File: config.mk
export PLATFORM = ihp-sg13g2
export DESIGN_NAME = ex_commit
export DESIGN_NICKNAME = d
export VERILOG_FILES = /design/src/rtl/ex_commit_pkg.sv /design/src/rtl/ex_commit_rr_arb.sv /design/src/rtl/ex_commit.sv
export SDC_FILE = /design/constraint.sdc
export NUM_CORES = 1
export LEC_CHECK = 0
export ABC_AREA = 1
export BUFFER_PORTS_ARGS = -buffer_cell sg13g2_buf_2
export CORE_MARGIN = 20
export CORE_UTILIZATION = 48
export DETAILED_ROUTE_END_ITERATION = 16
export PLACE_DENSITY = 0.92
export SLEW_MARGIN = 20
export SYNTH_ARGS = -nofsm -noshare
export SYNTH_HDL_FRONTEND = slang
export SYNTH_HIERARCHICAL = 1
export SYNTH_SLANG_ARGS = --single-unit
File: constraint.sdc
create_clock -name clk -period 2.1 [get_ports clk]
set_input_delay 0.21 -clock clk [delete_from_list [all_inputs] [get_ports clk]]
set_output_delay 0.21 -clock clk [all_outputs]
set_load 0.1 [all_outputs]
File: src/rtl/ex_commit_pkg.sv
// Shared CPU definitions used by the commit stage: unit indices, register-number
// and data widths, and the round-robin pointer advance helper.
package ex_commit_pkg;

  localparam int XLEN    = 64;
  localparam int RN_W    = 6;
  localparam int N_UNITS = 3;

  typedef enum logic [1:0] {
    UNIT_ALU = 2'd0,
    UNIT_MUL = 2'd1,
    UNIT_LSU = 2'd2
  } unit_e;

  // Pointer moves to the unit just after the one granted.
  function automatic unit_e next_ptr(input logic [N_UNITS-1:0] gnt, input unit_e cur);
    unit_e nxt;
    nxt = cur;
    if (gnt[UNIT_ALU]) nxt = UNIT_MUL;
    else if (gnt[UNIT_MUL]) nxt = UNIT_LSU;
    else if (gnt[UNIT_LSU]) nxt = UNIT_ALU;
    return nxt;
  endfunction

endpackage

File: src/rtl/ex_commit_rr_arb.sv
// Three-way round-robin arbiter: priority starts at i_ptr and rotates upward,
// producing a one-hot (or all-zero) grant combinationally.
module ex_commit_rr_arb
  import ex_commit_pkg::*;
(
  input  logic [N_UNITS-1:0] i_req,
  input  unit_e              i_ptr,
  output logic [N_UNITS-1:0] o_gnt
);

  always_comb begin
    o_gnt = '0;
    case (i_ptr)
      UNIT_MUL: begin
        if (i_req[1])      o_gnt = 3'b010;
        else if (i_req[2]) o_gnt = 3'b100;
        else if (i_req[0]) o_gnt = 3'b001;
      end
      UNIT_LSU: begin
        if (i_req[2])      o_gnt = 3'b100;
        else if (i_req[0]) o_gnt = 3'b001;
        else if (i_req[1]) o_gnt = 3'b010;
      end
      // Unused encoding 3 falls back to ALU-first ordering.
      default: begin
        if (i_req[0])      o_gnt = 3'b001;
        else if (i_req[1]) o_gnt = 3'b010;
        else if (i_req[2]) o_gnt = 3'b100;
      end
    endcase
  end

endmodule

File: src/rtl/ex_commit.sv
// Commit stage: picks one execution-unit result per cycle, registers it as the
// register-file write and scoreboard clear. Optional RAISIN64_COMMIT_FWD_EN adds bypass outputs.
module ex_commit
  import ex_commit_pkg::*;
#(
  parameter bit ZERO_DISCARD = 1'b1,
  parameter int CNT_W        = 64
) (
  input  logic             clk,
  input  logic             rst_n,
  input  logic [XLEN-1:0]  alu_out,
  input  logic [RN_W-1:0]  alu_rd_rn,
  input  logic             alu_valid,
  input  logic [XLEN-1:0]  mul_out,
  input  logic [RN_W-1:0]  mul_rd_rn,
  input  logic             mul_valid,
  input  logic [XLEN-1:0]  lsu_out,
  input  logic [RN_W-1:0]  lsu_rd_rn,
  input  logic             lsu_valid,
  output logic             alu_stall,
  output logic             mul_stall,
  output logic             lsu_stall,
  output logic             rf_we,
  output logic [RN_W-1:0]  rf_wa,
  output logic [XLEN-1:0]  rf_wd,
  output logic             sb_clr,
  output logic [RN_W-1:0]  sb_clr_rn,
`ifdef RAISIN64_COMMIT_FWD_EN
  output logic             fwd_valid,
  output logic [RN_W-1:0]  fwd_rn,
  output logic [XLEN-1:0]  fwd_data,
`endif
  output logic [CNT_W-1:0] retired
);

  logic [N_UNITS-1:0] w_req;
  logic [N_UNITS-1:0] w_gnt;
  logic               w_vld_p0;
  logic [RN_W-1:0]    w_rn_p0;
  logic [XLEN-1:0]    w_data_p0;

  unit_e              r_ptr;
  logic               r_we_p1;
  logic [RN_W-1:0]    r_wa_p1;
  logic [XLEN-1:0]    r_wd_p1;
  logic               r_clr_p1;
  logic [RN_W-1:0]    r_clr_rn_p1;
  logic [CNT_W-1:0]   r_retired;

  assign w_req = {lsu_valid, mul_valid, alu_valid};

  ex_commit_rr_arb u_arb (
    .i_req (w_req),
    .i_ptr (r_ptr),
    .o_gnt (w_gnt)
  );

  // p0: grant select (combinational)
  always_comb begin
    w_vld_p0  = 1'b0;
    w_rn_p0   = '0;
    w_data_p0 = '0;
    if (w_gnt[UNIT_ALU]) begin
      w_vld_p0  = 1'b1;
      w_rn_p0   = alu_rd_rn;
      w_data_p0 = alu_out;
    end else if (w_gnt[UNIT_MUL]) begin
      w_vld_p0  = 1'b1;
      w_rn_p0   = mul_rd_rn;
      w_data_p0 = mul_out;
    end else if (w_gnt[UNIT_LSU]) begin
      w_vld_p0  = 1'b1;
      w_rn_p0   = lsu_rd_rn;
      w_data_p0 = lsu_out;
    end
  end

  assign alu_stall = alu_valid & ~w_gnt[UNIT_ALU];
  assign mul_stall = mul_valid & ~w_gnt[UNIT_MUL];
  assign lsu_stall = lsu_valid & ~w_gnt[UNIT_LSU];

  // p1: registered write, scoreboard clear and retire count
  always_ff @(posedge clk or negedge rst_n) begin
    if (!rst_n) begin
      r_ptr       <= UNIT_ALU;
      r_we_p1     <= 1'b0;
      r_wa_p1     <= '0;
      r_wd_p1     <= '0;
      r_clr_p1    <= 1'b0;
      r_clr_rn_p1 <= '0;
      r_retired   <= '0;
    end else begin
      // An r0 destination still retires and clears the scoreboard, but never writes.
      r_we_p1  <= w_vld_p0 && !(ZERO_DISCARD && (w_rn_p0 == '0));
      r_clr_p1 <= w_vld_p0;
      if (w_vld_p0) begin
        r_ptr       <= next_ptr(w_gnt, r_ptr);
        r_wa_p1     <= w_rn_p0;
        r_wd_p1     <= w_data_p0;
        r_clr_rn_p1 <= w_rn_p0;
        r_retired   <= r_retired + CNT_W'(1);
      end
    end
  end

  assign rf_we     = r_we_p1;
  assign rf_wa     = r_wa_p1;
  assign rf_wd     = r_wd_p1;
  assign sb_clr    = r_clr_p1;
  assign sb_clr_rn = r_clr_rn_p1;
  assign retired   = r_retired;

`ifdef RAISIN64_COMMIT_FWD_EN
  assign fwd_valid = w_vld_p0;
  assign fwd_rn    = w_rn_p0;
  assign fwd_data  = w_data_p0;
`endif

endmodule

==> results of run 1 <==
## through the flow
| step | hold WS (ps) | utilization, % |
|---|---|---|
| after floorplan | 307 | - |
| after global placement | 267 | 63.4 |
| after detailed placement | 271 | 63.5 |
| after CTS | 11.4 | 69.8 |
| after global routing | 5.90 | 69.9 |
| final | 35.2 | 69.9 |
## cell usage after synthesis (6+ instances only)
master | instances | share of area [%]
o21ai_1 | 6 | 0.45
xor2_1 | 22 | 2.7
nor2b_1 | 19 | 1.4
dfrbpq_1 | 138 | 56
a22oi_1 | 64 | 5.8
nand4_1 | 9 | 0.81
a21oi_1 | 11 | 0.83
nand2_1 | 176 | 11
nor2_1 | 37 | 2.2
nor3_1 | 7 | 0.53
buf_1 | 37 | 2.2
xnor2_1 | 33 | 4.0
nand3_1 | 88 | 6.6
inv_1 | 38 | 1.7
nand2_2 | 6 | 0.54
a221oi_1 | 6 | 0.72
## cell type report
class / instances / share of cell area [%]
clock buffer: 49 / 8.79
inverter: 41 / 1.34
multi-input combinational: 506 / 27.8
timing repair buffer: 435 / 22.3
sequential: 138 / 39.5
clock inverter: 10 / 0.318
## kinds of logic (layout without fill, tap and decap cells)
kind of cell,Yosys count,in the layout,share of synthesized area [%]
xor+xnor,55,55,6.64
flops,138,138,56.2
buf+inv,79,535,4.33
compound gates,89,89,7.99
simple gates,362,362,24.8
## worst max-delay path, delay by kind of cell, from the launching register on
family        cells  cell delay (ps)
simple gates     14             1320
buf+inv           2               90
flops             1              240
xor+xnor          1              130
## placed cells by master, fill, tap and decap left out, types with 19 or more instances in the layout
cell type and count:
dfrbpq_1 138, nand2_1 176, xor2_1 22, buf_2 365
a22oi_1 64, nor2b_1 19, buf_1 70, nor2_1 35
buf_8 33, xnor2_1 33, nand3_1 88, inv_1 48
## timing repair
item                                    in CTS  in global routing
gates resized for setup                      0                  2
setup buffers                                0                  3
endpoints found under the setup margin       0                  8
hold endpoints to repair                     0                  0
## final timing paths
check | slack [ps] | from | depth (start not counted) | endpoint
max in group asynchronous | 1380 | rst_n | 4 | retired[55]$_DFFE_PN0P_
min | 40 | lsu_out[47] | 3 | rf_wd[47]$_DFFE_PN0P_
min reg2reg | 280 | retired[63]$_DFFE_PN0P_ | 1 | retired[63]$_DFFE_PN0P_
max reg2reg | 170 | r_ptr[1]$_DFFE_PN0P_ | 17 | retired[32]$_DFFE_PN0P_
max | 170 | r_ptr[1]$_DFFE_PN0P_ | 17 | retired[32]$_DFFE_PN0P_
min in group asynchronous | 250 | rst_n | 2 | rf_wd[0]$_DFFE_PN0P_
## registers in the layout, summed over array words and instances, names as in the netlist
register and cells:
retired 64, sb_clr_rn 6, rf_we 1, r_ptr 2, sb_clr 1, rf_wd 64
## report_power, final
part	internal [mW]	switching (mW)	total, mW
clock network	2.27	0.952	3.22
logic	1.02	3.91	4.93
registers	4.60	0.329	4.93
## routing by layer
layer   global-route usage, %  vias to the layer above
Metal1                      -                     3450
Metal3                   19.5                      170
Metal2                   27.9                     3089
Metal5                      0                        -
Metal4                  0.662                        0
==> summary.md, run 1 <==
| Metric | Value |
|---|---|
| Max-cap viol count | `0` |
| Total GRT Usage | `11.8%` |
| Post-Route WL | `35400 µm` |
| Drc violations | `0` |
| First drt pass iteration count | `4` |
| Grt total ovfl | `0` |
| Syn nets | `938` |
| Top Ports | `360` |
| Die height | `198 µm` |
| Setup_tns | `0 ps` |
| Vias per cell | `5.69` |
| Critical setup path kind | `reg -> reg` |
| Yosys cell types | `27` |
| Core area | `24500 µm²` |
| Final GP Congestion | `0.654` |
| LEAKAGE | `599 nW` |
| Most used DFF post-synth | `dfrbpq_1` |
| Hold buffer count at cts | `0` |
| Register Area | `6760 µm²` |
| Mapped Cells | `723` |
| H-tree levels | `5` |
| Cell area after layout | `17100 µm²` |
| Pins over their fanout limit | `1` |
| VDD IR max | `16500 µV` |
| Latest clock arrival within the worst-skew pair | `370 ps` |
| Die width | `198 µm` |
| Cell area after synthesis | `12000 µm²` |
| DR WL Metal4 | `1220 µm` |
| Power after layout | `13.1 mW` |
| Antenna-violating nets left | `0` |
| Setup violators final | `0` |
| CTS Buf Count | `49` |
| #FFs+latches synth | `138` |
| FMAX | `0.518 GHz` |
| Setup crit start kind | `flip-flop` |
| Initial antenna violation count | `0` |
| Fin crit share | `91.9%` |
| Largest net degree at the start of global routing | `17` |
| Worst setup margin | `169 ps` |
| CP arrival | `2160 ps` |
| Clock buffer depth | `3` |
| Area growth syn-to-layout | `42.4%` |
| I/O Buffers | `359` |
| Worst-Margin Slew | `299 ps` |
| DR top layer | `Metal4` |
| Site Rows | `41` |
| Area of the multi-input gates | `4750 µm²` |
| Critical Path Max Stage Delay | `240 ps` |
| Tap cells | `0` |
| Clk_skew | `7.76 ps` |
| Crit path max fanout | `7` |
| Routed length on Metal2 | `18000 µm` |
| Die Area | `39300 µm²` |
| Max Slew Vio Count | `0` |
| Finished Layout Cells | `1179` |
| Final HPWL DP | `28600 µm` |
| Metal3 routed WL | `16100 µm` |
| Failing checks | `fanout limit` |
| Vias in the first global route | `6928` |
| Seq/Total Area, Yosys | `56.2%` |
| Average cell area after synthesis | `16.6 µm²` |
| Worst min path class | `in -> reg` |
| CTS Root Cell | `buf_8` |
| Final net count | `1386` |
| Clock Pin Slew Worst Setup and Hold Paths | `30 ps` |
| Via count | `6709` |
| Fillcell total | `1130` |
| Final Hold Viols | `0` |
| Routed len/inst | `30.0 µm` |
| Area after DPL | `15500 µm²` |
| Fraction of layout cells with a size suffix above 1 | `36.9%` |
| Worst-path cell chain | `inv_2 > nand3_1 > nand2_1 > nor2_2 > nor2_2 > nand2_2 > nand2_2 > nor2_2 > nand3_1 > nor2b_2 > nand2_2 > inv_2 > nand2_2 > nor2b_2 > nand3_1 > nor2_2 > xor2_1` |
| Pre-CTS WS | `132 ps` |
| ANT cells | `0` |
| CP Capture Type | `flip-flop` |
| TritonCTS clock tree | `done` |
| Pwr/cell area | `764 nW/µm²` |
| Initial DRC count | `398` |
| Clock Sinks | `138` |
| Worst EP required | `2330 ps` |
| Tmin final | `1930 ps` |
| Initial core utilization | `49.1%` |
| Outcome | `finished, violations left` |
| Placed cells | `1117` |
| Global-route wire length before repair | `51000 µm` |
| Slowest cell on crit path | `dfrbpq_1` |
| Synth warn | `4` |
| Slew headroom | `88.1%` |
No activity file was read; power rests on OpenSTA's default activity.
==> run 2: changes to the inputs <==
BUFFER_PORTS_ARGS = unset   (was -buffer_cell sg13g2_buf_2)
CORE_UTILIZATION = 50   (was 48)
DONT_BUFFER_PORTS = 1   (was unset)
PLACE_DENSITY = 0.77   (was 0.92)
==> summary.md, run 2 (same netlist as run 1, synthesis figures left out) <==
| Metric | Value |
|---|---|
| Worst setup margin | `61.7 ps (was 169 ps)` |
| Clock buffer depth | `3 (unchanged)` |
| Crit. Startpoint | `r_ptr[0]$_DFFE_PN0P_ (was r_ptr[1]$_DFFE_PN0P_)` |
| Setup violators final | `0 (unchanged)` |
| Routed len/inst | `38.8 µm (was 30.0 µm)` |
| Site Rows | `40 (was 41)` |
| Setup crit start kind | `flip-flop (unchanged)` |
| Setup_tns | `0 ps (unchanged)` |
| Fillcell total | `906 (was 1130)` |
| Placed cells | `803 (was 1117)` |
| Most frequent cells in the layout | `175 x nand2_1, 157 x dlygate4sd3_1, 137 x dfrbpq_1, 98 x buf_1, 88 x nand3_1 (was 365 x buf_2, 176 x nand2_1, 138 x dfrbpq_1, 88 x nand3_1, 70 x buf_1)` |
| Switching component of the power | `5.27 mW (was 5.19 mW)` |
| I/O Buffers | `0 (was 359)` |
| Clock Pin Slew Worst Setup and Hold Paths | `30 ps (about the same)` |
| CTS Buf Count | `49 (unchanged)` |
| Grt total ovfl | `0 (unchanged)` |
| Crit path max fanout | `8 (was 7)` |
| Via count | `7086 (was 6709)` |
| Vias per cell | `6.94 (was 5.69)` |
| Commonest non-fill, non-tap cell in the layout | `nand2_1 (was buf_2)` |
| Die Area | `38100 µm² (was 39300 µm²)` |
| ANT cells | `0 (unchanged)` |
| Worst EP required | `2350 ps (was 2330 ps)` |
| Final Hold Slack | `-31.3 ps (was 35.2 ps)` |
| Global-route wire length before repair | `56100 µm (was 51000 µm)` |
| Final HPWL DP | `25700 µm (was 28600 µm)` |
| Slew headroom | `79.3% (was 88.1%)` |
| Critical setup path kind | `reg -> reg (unchanged)` |
| Die height | `195 µm (was 198 µm)` |
| Final Hold Viols | `53 (was 0)` |
| Outcome | `finished, violations left (unchanged)` |
| Area growth syn-to-layout | `40.1% (was 42.4%)` |
| Final net count | `1228 (was 1386)` |
| Initial core utilization | `51.5% (was 49.1%)` |
| Worst-Margin Slew | `518 ps (was 299 ps)` |
| CP arrival | `2280 ps (was 2160 ps)` |
| First drt pass iteration count | `4 (unchanged)` |
| Antenna-violating nets left | `0 (unchanged)` |
| Internal power | `7.95 mW (was 7.89 mW)` |
| Final GP Congestion | `0.716 (was 0.654)` |
| H-tree levels | `5 (unchanged)` |
| CTS Root Cell | `buf_8 (unchanged)` |
| Core area | `23400 µm² (was 24500 µm²)` |
| Post-Route WL | `39600 µm (was 35400 µm)` |
| Initial DRC count | `620 (was 398)` |
| Latest clock arrival within the worst-skew pair | `360 ps (was 370 ps)` |
| Tap cells | `0 (unchanged)` |
| Die width | `195 µm (was 198 µm)` |
| Worst min path class | `in -> async (was in -> reg)` |
| Fin crit share | `97.1% (was 91.9%)` |
| Tmin final | `2040 ps (was 1930 ps)` |
| Failing checks | `hold timing, fanout limit (was fanout limit)` |
| Comb pwr share | `21.7% (was 37.7%)` |
| Pins over their fanout limit | `1 (unchanged)` |
| Initial antenna violation count | `0 (unchanged)` |
| Total GRT Usage | `13.3% (was 11.8%)` |
| Clock Sinks | `138 (unchanged)` |
| TritonCTS clock tree | `done (unchanged)` |
| Top Ports | `360 (unchanged)` |
| Pwr/cell area | `784 nW/µm² (was 764 nW/µm²)` |
| Max-cap viol count | `0 (unchanged)` |
| Finished Layout Cells | `1021 (was 1179)` |
| Pre-CTS WS | `54.6 ps (was 132 ps)` |
| Clock share of power | `24.4% (was 24.6%)` |
| Worst reg2reg startpoint | `r_ptr[0]$_DFFE_PN0P_ (was r_ptr[1]$_DFFE_PN0P_)` |
| Largest net degree at the start of global routing | `139 (was 17)` |
| VDD IR max | `14600 µV (was 16500 µV)` |
| LEAKAGE | `583 nW (was 599 nW)` |
| Drc violations | `0 (unchanged)` |
| Max Slew Vio Count | `0 (unchanged)` |
| CP Capture Type | `flip-flop (unchanged)` |
| Seq pwr share | `53.9% (was 37.7%)` |
| Switching portion of total power | `39.8% (was 39.7%)` |
| Vias in the first global route | `6819 (was 6928)` |
| Clk_skew | `5.22 ps (was 7.76 ps)` |
| FMAX | `0.491 GHz (was 0.518 GHz)` |
| Fraction of layout cells with a size suffix above 1 | `9.40% (was 36.9%)` |
-- run 2: area by class of cell --
| class | instances | area, µm² | share of cell area [%] |
|---|---|---|---|
| multi-input combinational | 506 | 4760 | 28.2 |
| clock inverter | 10 | 54.4 | 0.323 |
| clock buffer | 49 | 1500 | 8.93 |
| sequential | 138 | 6760 | 40.1 |
| inverter | 41 | 234 | 1.39 |
| timing repair buffer | 277 | 3540 | 21.0 |
-- run 2: worst paths after layout --
kind / depth (start not counted) / to / slack [ps]
max: 9 / rf_wd[28]$_DFFE_PN0P_ / 60
max in group asynchronous: 1 / rf_wd[9]$_DFFE_PN0P_ / 1640
max reg2reg: 9 / rf_wd[28]$_DFFE_PN0P_ / 60
min reg2reg: 1 / retired[50]$_DFFE_PN0P_ / 290
min in group clk: 2 / rf_wd[60]$_DFFE_PN0P_ / 10
min: 0 / rf_wd[13]$_DFFE_PN0P_ / -30
-- run 2: per-layer routing --
layer	up-vias	wire (µm)	GRT usage, %
Metal1	3150	-	-
Metal3	561	16900	19.9
Metal2	3351	18900	33.5
Metal4	24	3660	1.39
Metal5	-	143	0
-- run 2: power groups by stage --
stage	combinational [mW]	sequential [mW]	clock (mW)
5_1_grt	3.03	7.18	3.37
6_report	2.87	7.13	3.22
3_5_place_dp	2.14	7.10	0
4_1_cts	2.65	7.10	3.23
3_3_place_gp	2.05	7.11	0
2_1_floorplan	1.22	7.34	0
-- run 2: per-stage QoR --
stage	utilization [%]	total power [mW]	instance area, µm²
final	72.1	13.2	16900
after global routing	72.1	13.6	16900
after CTS	71.7	13.0	16800
after detailed placement	54.2	9.25	12700
after global placement	54.2	9.16	12700
after floorplan	-	8.56	12000
-- run 2: worst max-delay path, stage by stage, from the launching register on --
cell,delay [ps]
dfrbpq_1,240
nand3_1,170
nand2_1,80
nor2_2,70
buf_1,140
buf_2,150
a22oi_1,110
dlygate4sd3_1,420
nand3_1,110
dlygate4sd3_1,410
-- run 2: repair_timing --
item,in CTS,in global routing
setup buffers,0,2
endpoints found under the setup margin,0,51
endpoints found under the hold margin,64,7
hold buffers,154,3
gates resized for setup,0,16
==> run 3: changes to the inputs <==
--- a/config.mk
+++ b/config.mk
@@ -11,4 +11,5 @@
 export DETAILED_ROUTE_END_ITERATION = 16
 export DONT_BUFFER_PORTS = 1
+export MAX_ROUTING_LAYER = Metal4
 export PLACE_DENSITY = 0.77
 export SLEW_MARGIN = 20
==> constraint.sdc (replaced) <==
create_clock -name clk -period 2.1 [get_ports clk]
set_input_delay 0.105 -clock clk [delete_from_list [all_inputs] [get_ports clk]]
set_output_delay 0.105 -clock clk [all_outputs]
set_load 0.1 [all_outputs]
==> summary.md, run 3 (same netlist as run 1, synthesis figures left out) <==
| Metric | Value |
|---|---|
| Max Slew Vio Count | `0 (unchanged)` |
| Power after layout | `13.4 mW (was 13.2 mW)` |
| FMAX | `0.469 GHz (was 0.491 GHz)` |
| Reg2Reg Capture Point | `rf_wd[13]$_DFFE_PN0P_ (was rf_wd[28]$_DFFE_PN0P_)` |
| Slowest cell on crit path | `dfrbpq_2 (was dlygate4sd3_1)` |
| Worst EP required | `2340 ps (was 2350 ps)` |
| Slew headroom | `79.4% (was 79.3%)` |
| Post-Route WL | `45000 µm (was 39600 µm)` |
| Die width | `195 µm (unchanged)` |
| CP Buf/Inv Count | `7 (was 4)` |
| I/O Buffers | `0 (unchanged)` |
| Initial core utilization | `51.5% (unchanged)` |
| Clock Pin Slew Worst Setup and Hold Paths | `30 ps (about the same)` |
| CP Capture Type | `flip-flop (unchanged)` |
| First drt pass iteration count | `5 (was 4)` |
| Outcome | `finished, violations left (unchanged)` |
| CTS Root Cell | `buf_8 (unchanged)` |
| Setup violators final | `1 (was 0)` |
| Die height | `195 µm (unchanged)` |
| LEAKAGE | `545 nW (was 583 nW)` |
| Tmin final | `2130 ps (was 2040 ps)` |
| Final HPWL DP | `25900 µm (was 25700 µm)` |
| Fin crit share | `102% (was 97.1%)` |
| Core area | `23400 µm² (unchanged)` |
| Die Area | `38100 µm² (unchanged)` |
| Vias per cell | `6.99 (was 6.94)` |
| Final net count | `1305 (was 1228)` |
| Crit. Startpoint | `r_ptr[1]$_DFFE_PN0P_ (was r_ptr[0]$_DFFE_PN0P_)` |
| Initial DRC count | `947 (was 620)` |
| Vias in the first global route | `7069 (was 6819)` |
| Commonest non-fill, non-tap cell in the layout | `dlygate4sd3_1 (was nand2_1)` |
| Global-route wire length before repair | `58200 µm (was 56100 µm)` |
| Total GRT Usage | `19.2% (was 13.3%)` |
| Worst min path class | `in -> reg (was in -> async)` |
| Drc violations | `0 (unchanged)` |
| Failing checks | `fanout limit, setup timing (was hold timing, fanout limit)` |
| Min-delay src | `alu_rd_rn[5]` |
| Critical Path Max Stage Delay | `210 ps (was 420 ps)` |
| Largest net degree at the start of global routing | `69 (was 139)` |
| Antenna-violating nets left | `0 (unchanged)` |
| Final GP Congestion | `0.919 (was 0.716)` |
| Fillcell total | `835 (was 906)` |
| Via count | `7673 (was 7086)` |
| TritonCTS clock tree | `done (unchanged)` |
| Max-cap viol count | `0 (unchanged)` |
| Clock Sinks | `138 (unchanged)` |
| R2r setup slk | `-30 ps (was 60 ps)` |
| Setup crit start kind | `flip-flop (unchanged)` |
| Final Hold Viols | `0 (was 53)` |
| Grt total ovfl | `0 (unchanged)` |
| Routed len/inst | `41.0 µm (was 38.8 µm)` |
| Crit path max fanout | `8 (unchanged)` |
| Latest clock arrival within the worst-skew pair | `370 ps (was 360 ps)` |
| Critical setup path kind | `reg -> reg (unchanged)` |
| Site Rows | `40 (unchanged)` |
| CP Depth | `12 (was 9)` |
| Fraction of layout cells with a size suffix above 1 | `9.29% (was 9.40%)` |
| Worst-Margin Slew | `516 ps (was 518 ps)` |
| Area growth syn-to-layout | `47.5% (was 40.1%)` |
| Worst r2r path cells | `12 (was 9)` |
| Setup_tns | `-32.8 ps (was 0 ps)` |
| Clk_skew | `5.93 ps (was 5.22 ps)` |
| Top Ports | `360 (unchanged)` |
| Worst-path cell chain | `inv_2 > nand3_1 > nand2_1 > nor2_2 > buf_2 > buf_1 > buf_2 > buf_1 > buf_2 > buf_1 > a22oi_1 > nand3_1 (was nand3_1 > nand2_1 > nor2_2 > buf_1 > buf_2 > a22oi_1 > dlygate4sd3_1 > nand3_1 > dlygate4sd3_1)` |
| Pins over their fanout limit | `1 (unchanged)` |
| Worst Hold Depth | `3` |
| Pwr/cell area | `754 nW/µm² (was 784 nW/µm²)` |
| CP delay by family, top | `buffers and inverters (unchanged)` |
| Initial antenna violation count | `0 (unchanged)` |
| Most frequent cells in the layout | `196 x dlygate4sd3_1, 175 x nand2_1, 136 x dfrbpq_1, 132 x buf_1, 88 x nand3_1 (was 175 x nand2_1, 157 x dlygate4sd3_1, 137 x dfrbpq_1, 98 x buf_1, 88 x nand3_1)` |
| Worst reg2reg startpoint | `r_ptr[1]$_DFFE_PN0P_ (was r_ptr[0]$_DFFE_PN0P_)` |
| Tap cells | `0 (unchanged)` |
| Clock buffer depth | `3 (unchanged)` |
| ANT cells | `0 (unchanged)` |
| CP arrival | `2370 ps (was 2280 ps)` |
| CTS Buf Count | `49 (unchanged)` |
| Worst setup path endpoint | `rf_wd[13]$_DFFE_PN0P_ (was rf_wd[28]$_DFFE_PN0P_)` |
| Worst setup margin | `-32.8 ps (was 61.7 ps)` |
| H-tree levels | `5 (unchanged)` |
| VDD IR max | `12700 µV (was 14600 µV)` |
## run 3: worst register-to-register path, stage by stage, from the launching register on
cell      delay [ps]
dfrbpq_2         210
inv_2             40
nand3_1           80
nand2_1           80
nor2_2           140
buf_2            180
buf_1            200
buf_2            200
buf_1            210
buf_2            200
buf_1            210
a22oi_1          180
nand3_1           80
## run 3: per-layer routing
metal   routed length, µm  track usage, %
Metal3              18500            20.5
Metal5                  0               -
Metal4               5350            2.39
Metal2              21100            34.2
## run 3: worst min path at each step
| stage | to | slack, ps |
|---|---|---|
| floorplan | r_ptr[0]$_DFFE_PN0P_ | 200 |
| global placement | rf_wd[45]$_DFFE_PN0P_ | 230 |
| detailed placement | rf_wd[46]$_DFFE_PN0P_ | 240 |
| CTS | rf_wd[44]$_DFFE_PN0P_ | -120 |
| global route | rf_we$_DFF_PN0_ | 60 |
| finish | rf_we$_DFF_PN0_ | 60 |
## run 3: timing repair
action | CTS | global route
pin swaps | 0 | 6
gates resized for setup | 0 | 23
setup buffers | 1 | 12
endpoints found under the setup margin | 1 | 79
hold buffers | 174 | 22
endpoints found under the hold margin | 139 | 22
## run 3: layout make-up
type / count / area [µm²] / area share (%)
clock buffers: 49 / 1500 / 8.48
clock inverters: 10 / 54.4 / 0.307
inverters: 41 / 236 / 1.33
multi-input cells: 506 / 4760 / 26.8
flip-flops and latches: 138 / 6760 / 38.1
repair buffers: 354 / 4430 / 24.9
## run 3: through the flow
stage / instance area [µm²] / setup slack [ps] / hold slack [ps] / std cells / util (%)
finish: 17700 / -32.8 / 59.8 / 1098 / 75.9
global route: 17700 / -79.9 / 60.2 / 1098 / 75.9
CTS: 17100 / 15.2 / -122 / 1040 / 73.0
detailed placement: 12700 / 18.2 / 242 / 806 / 54.1
global placement: 12700 / 212 / 234 / 806 / 54.1
floorplan: 12000 / 222 / 202 / 723 / -
## run 3: report_power, final
part / switching [mW] / internal, mW
Clock: 0.965 / 2.27
Combinational: 1.94 / 1.08
Sequential: 2.51 / 4.60
Total: 5.42 / 7.95
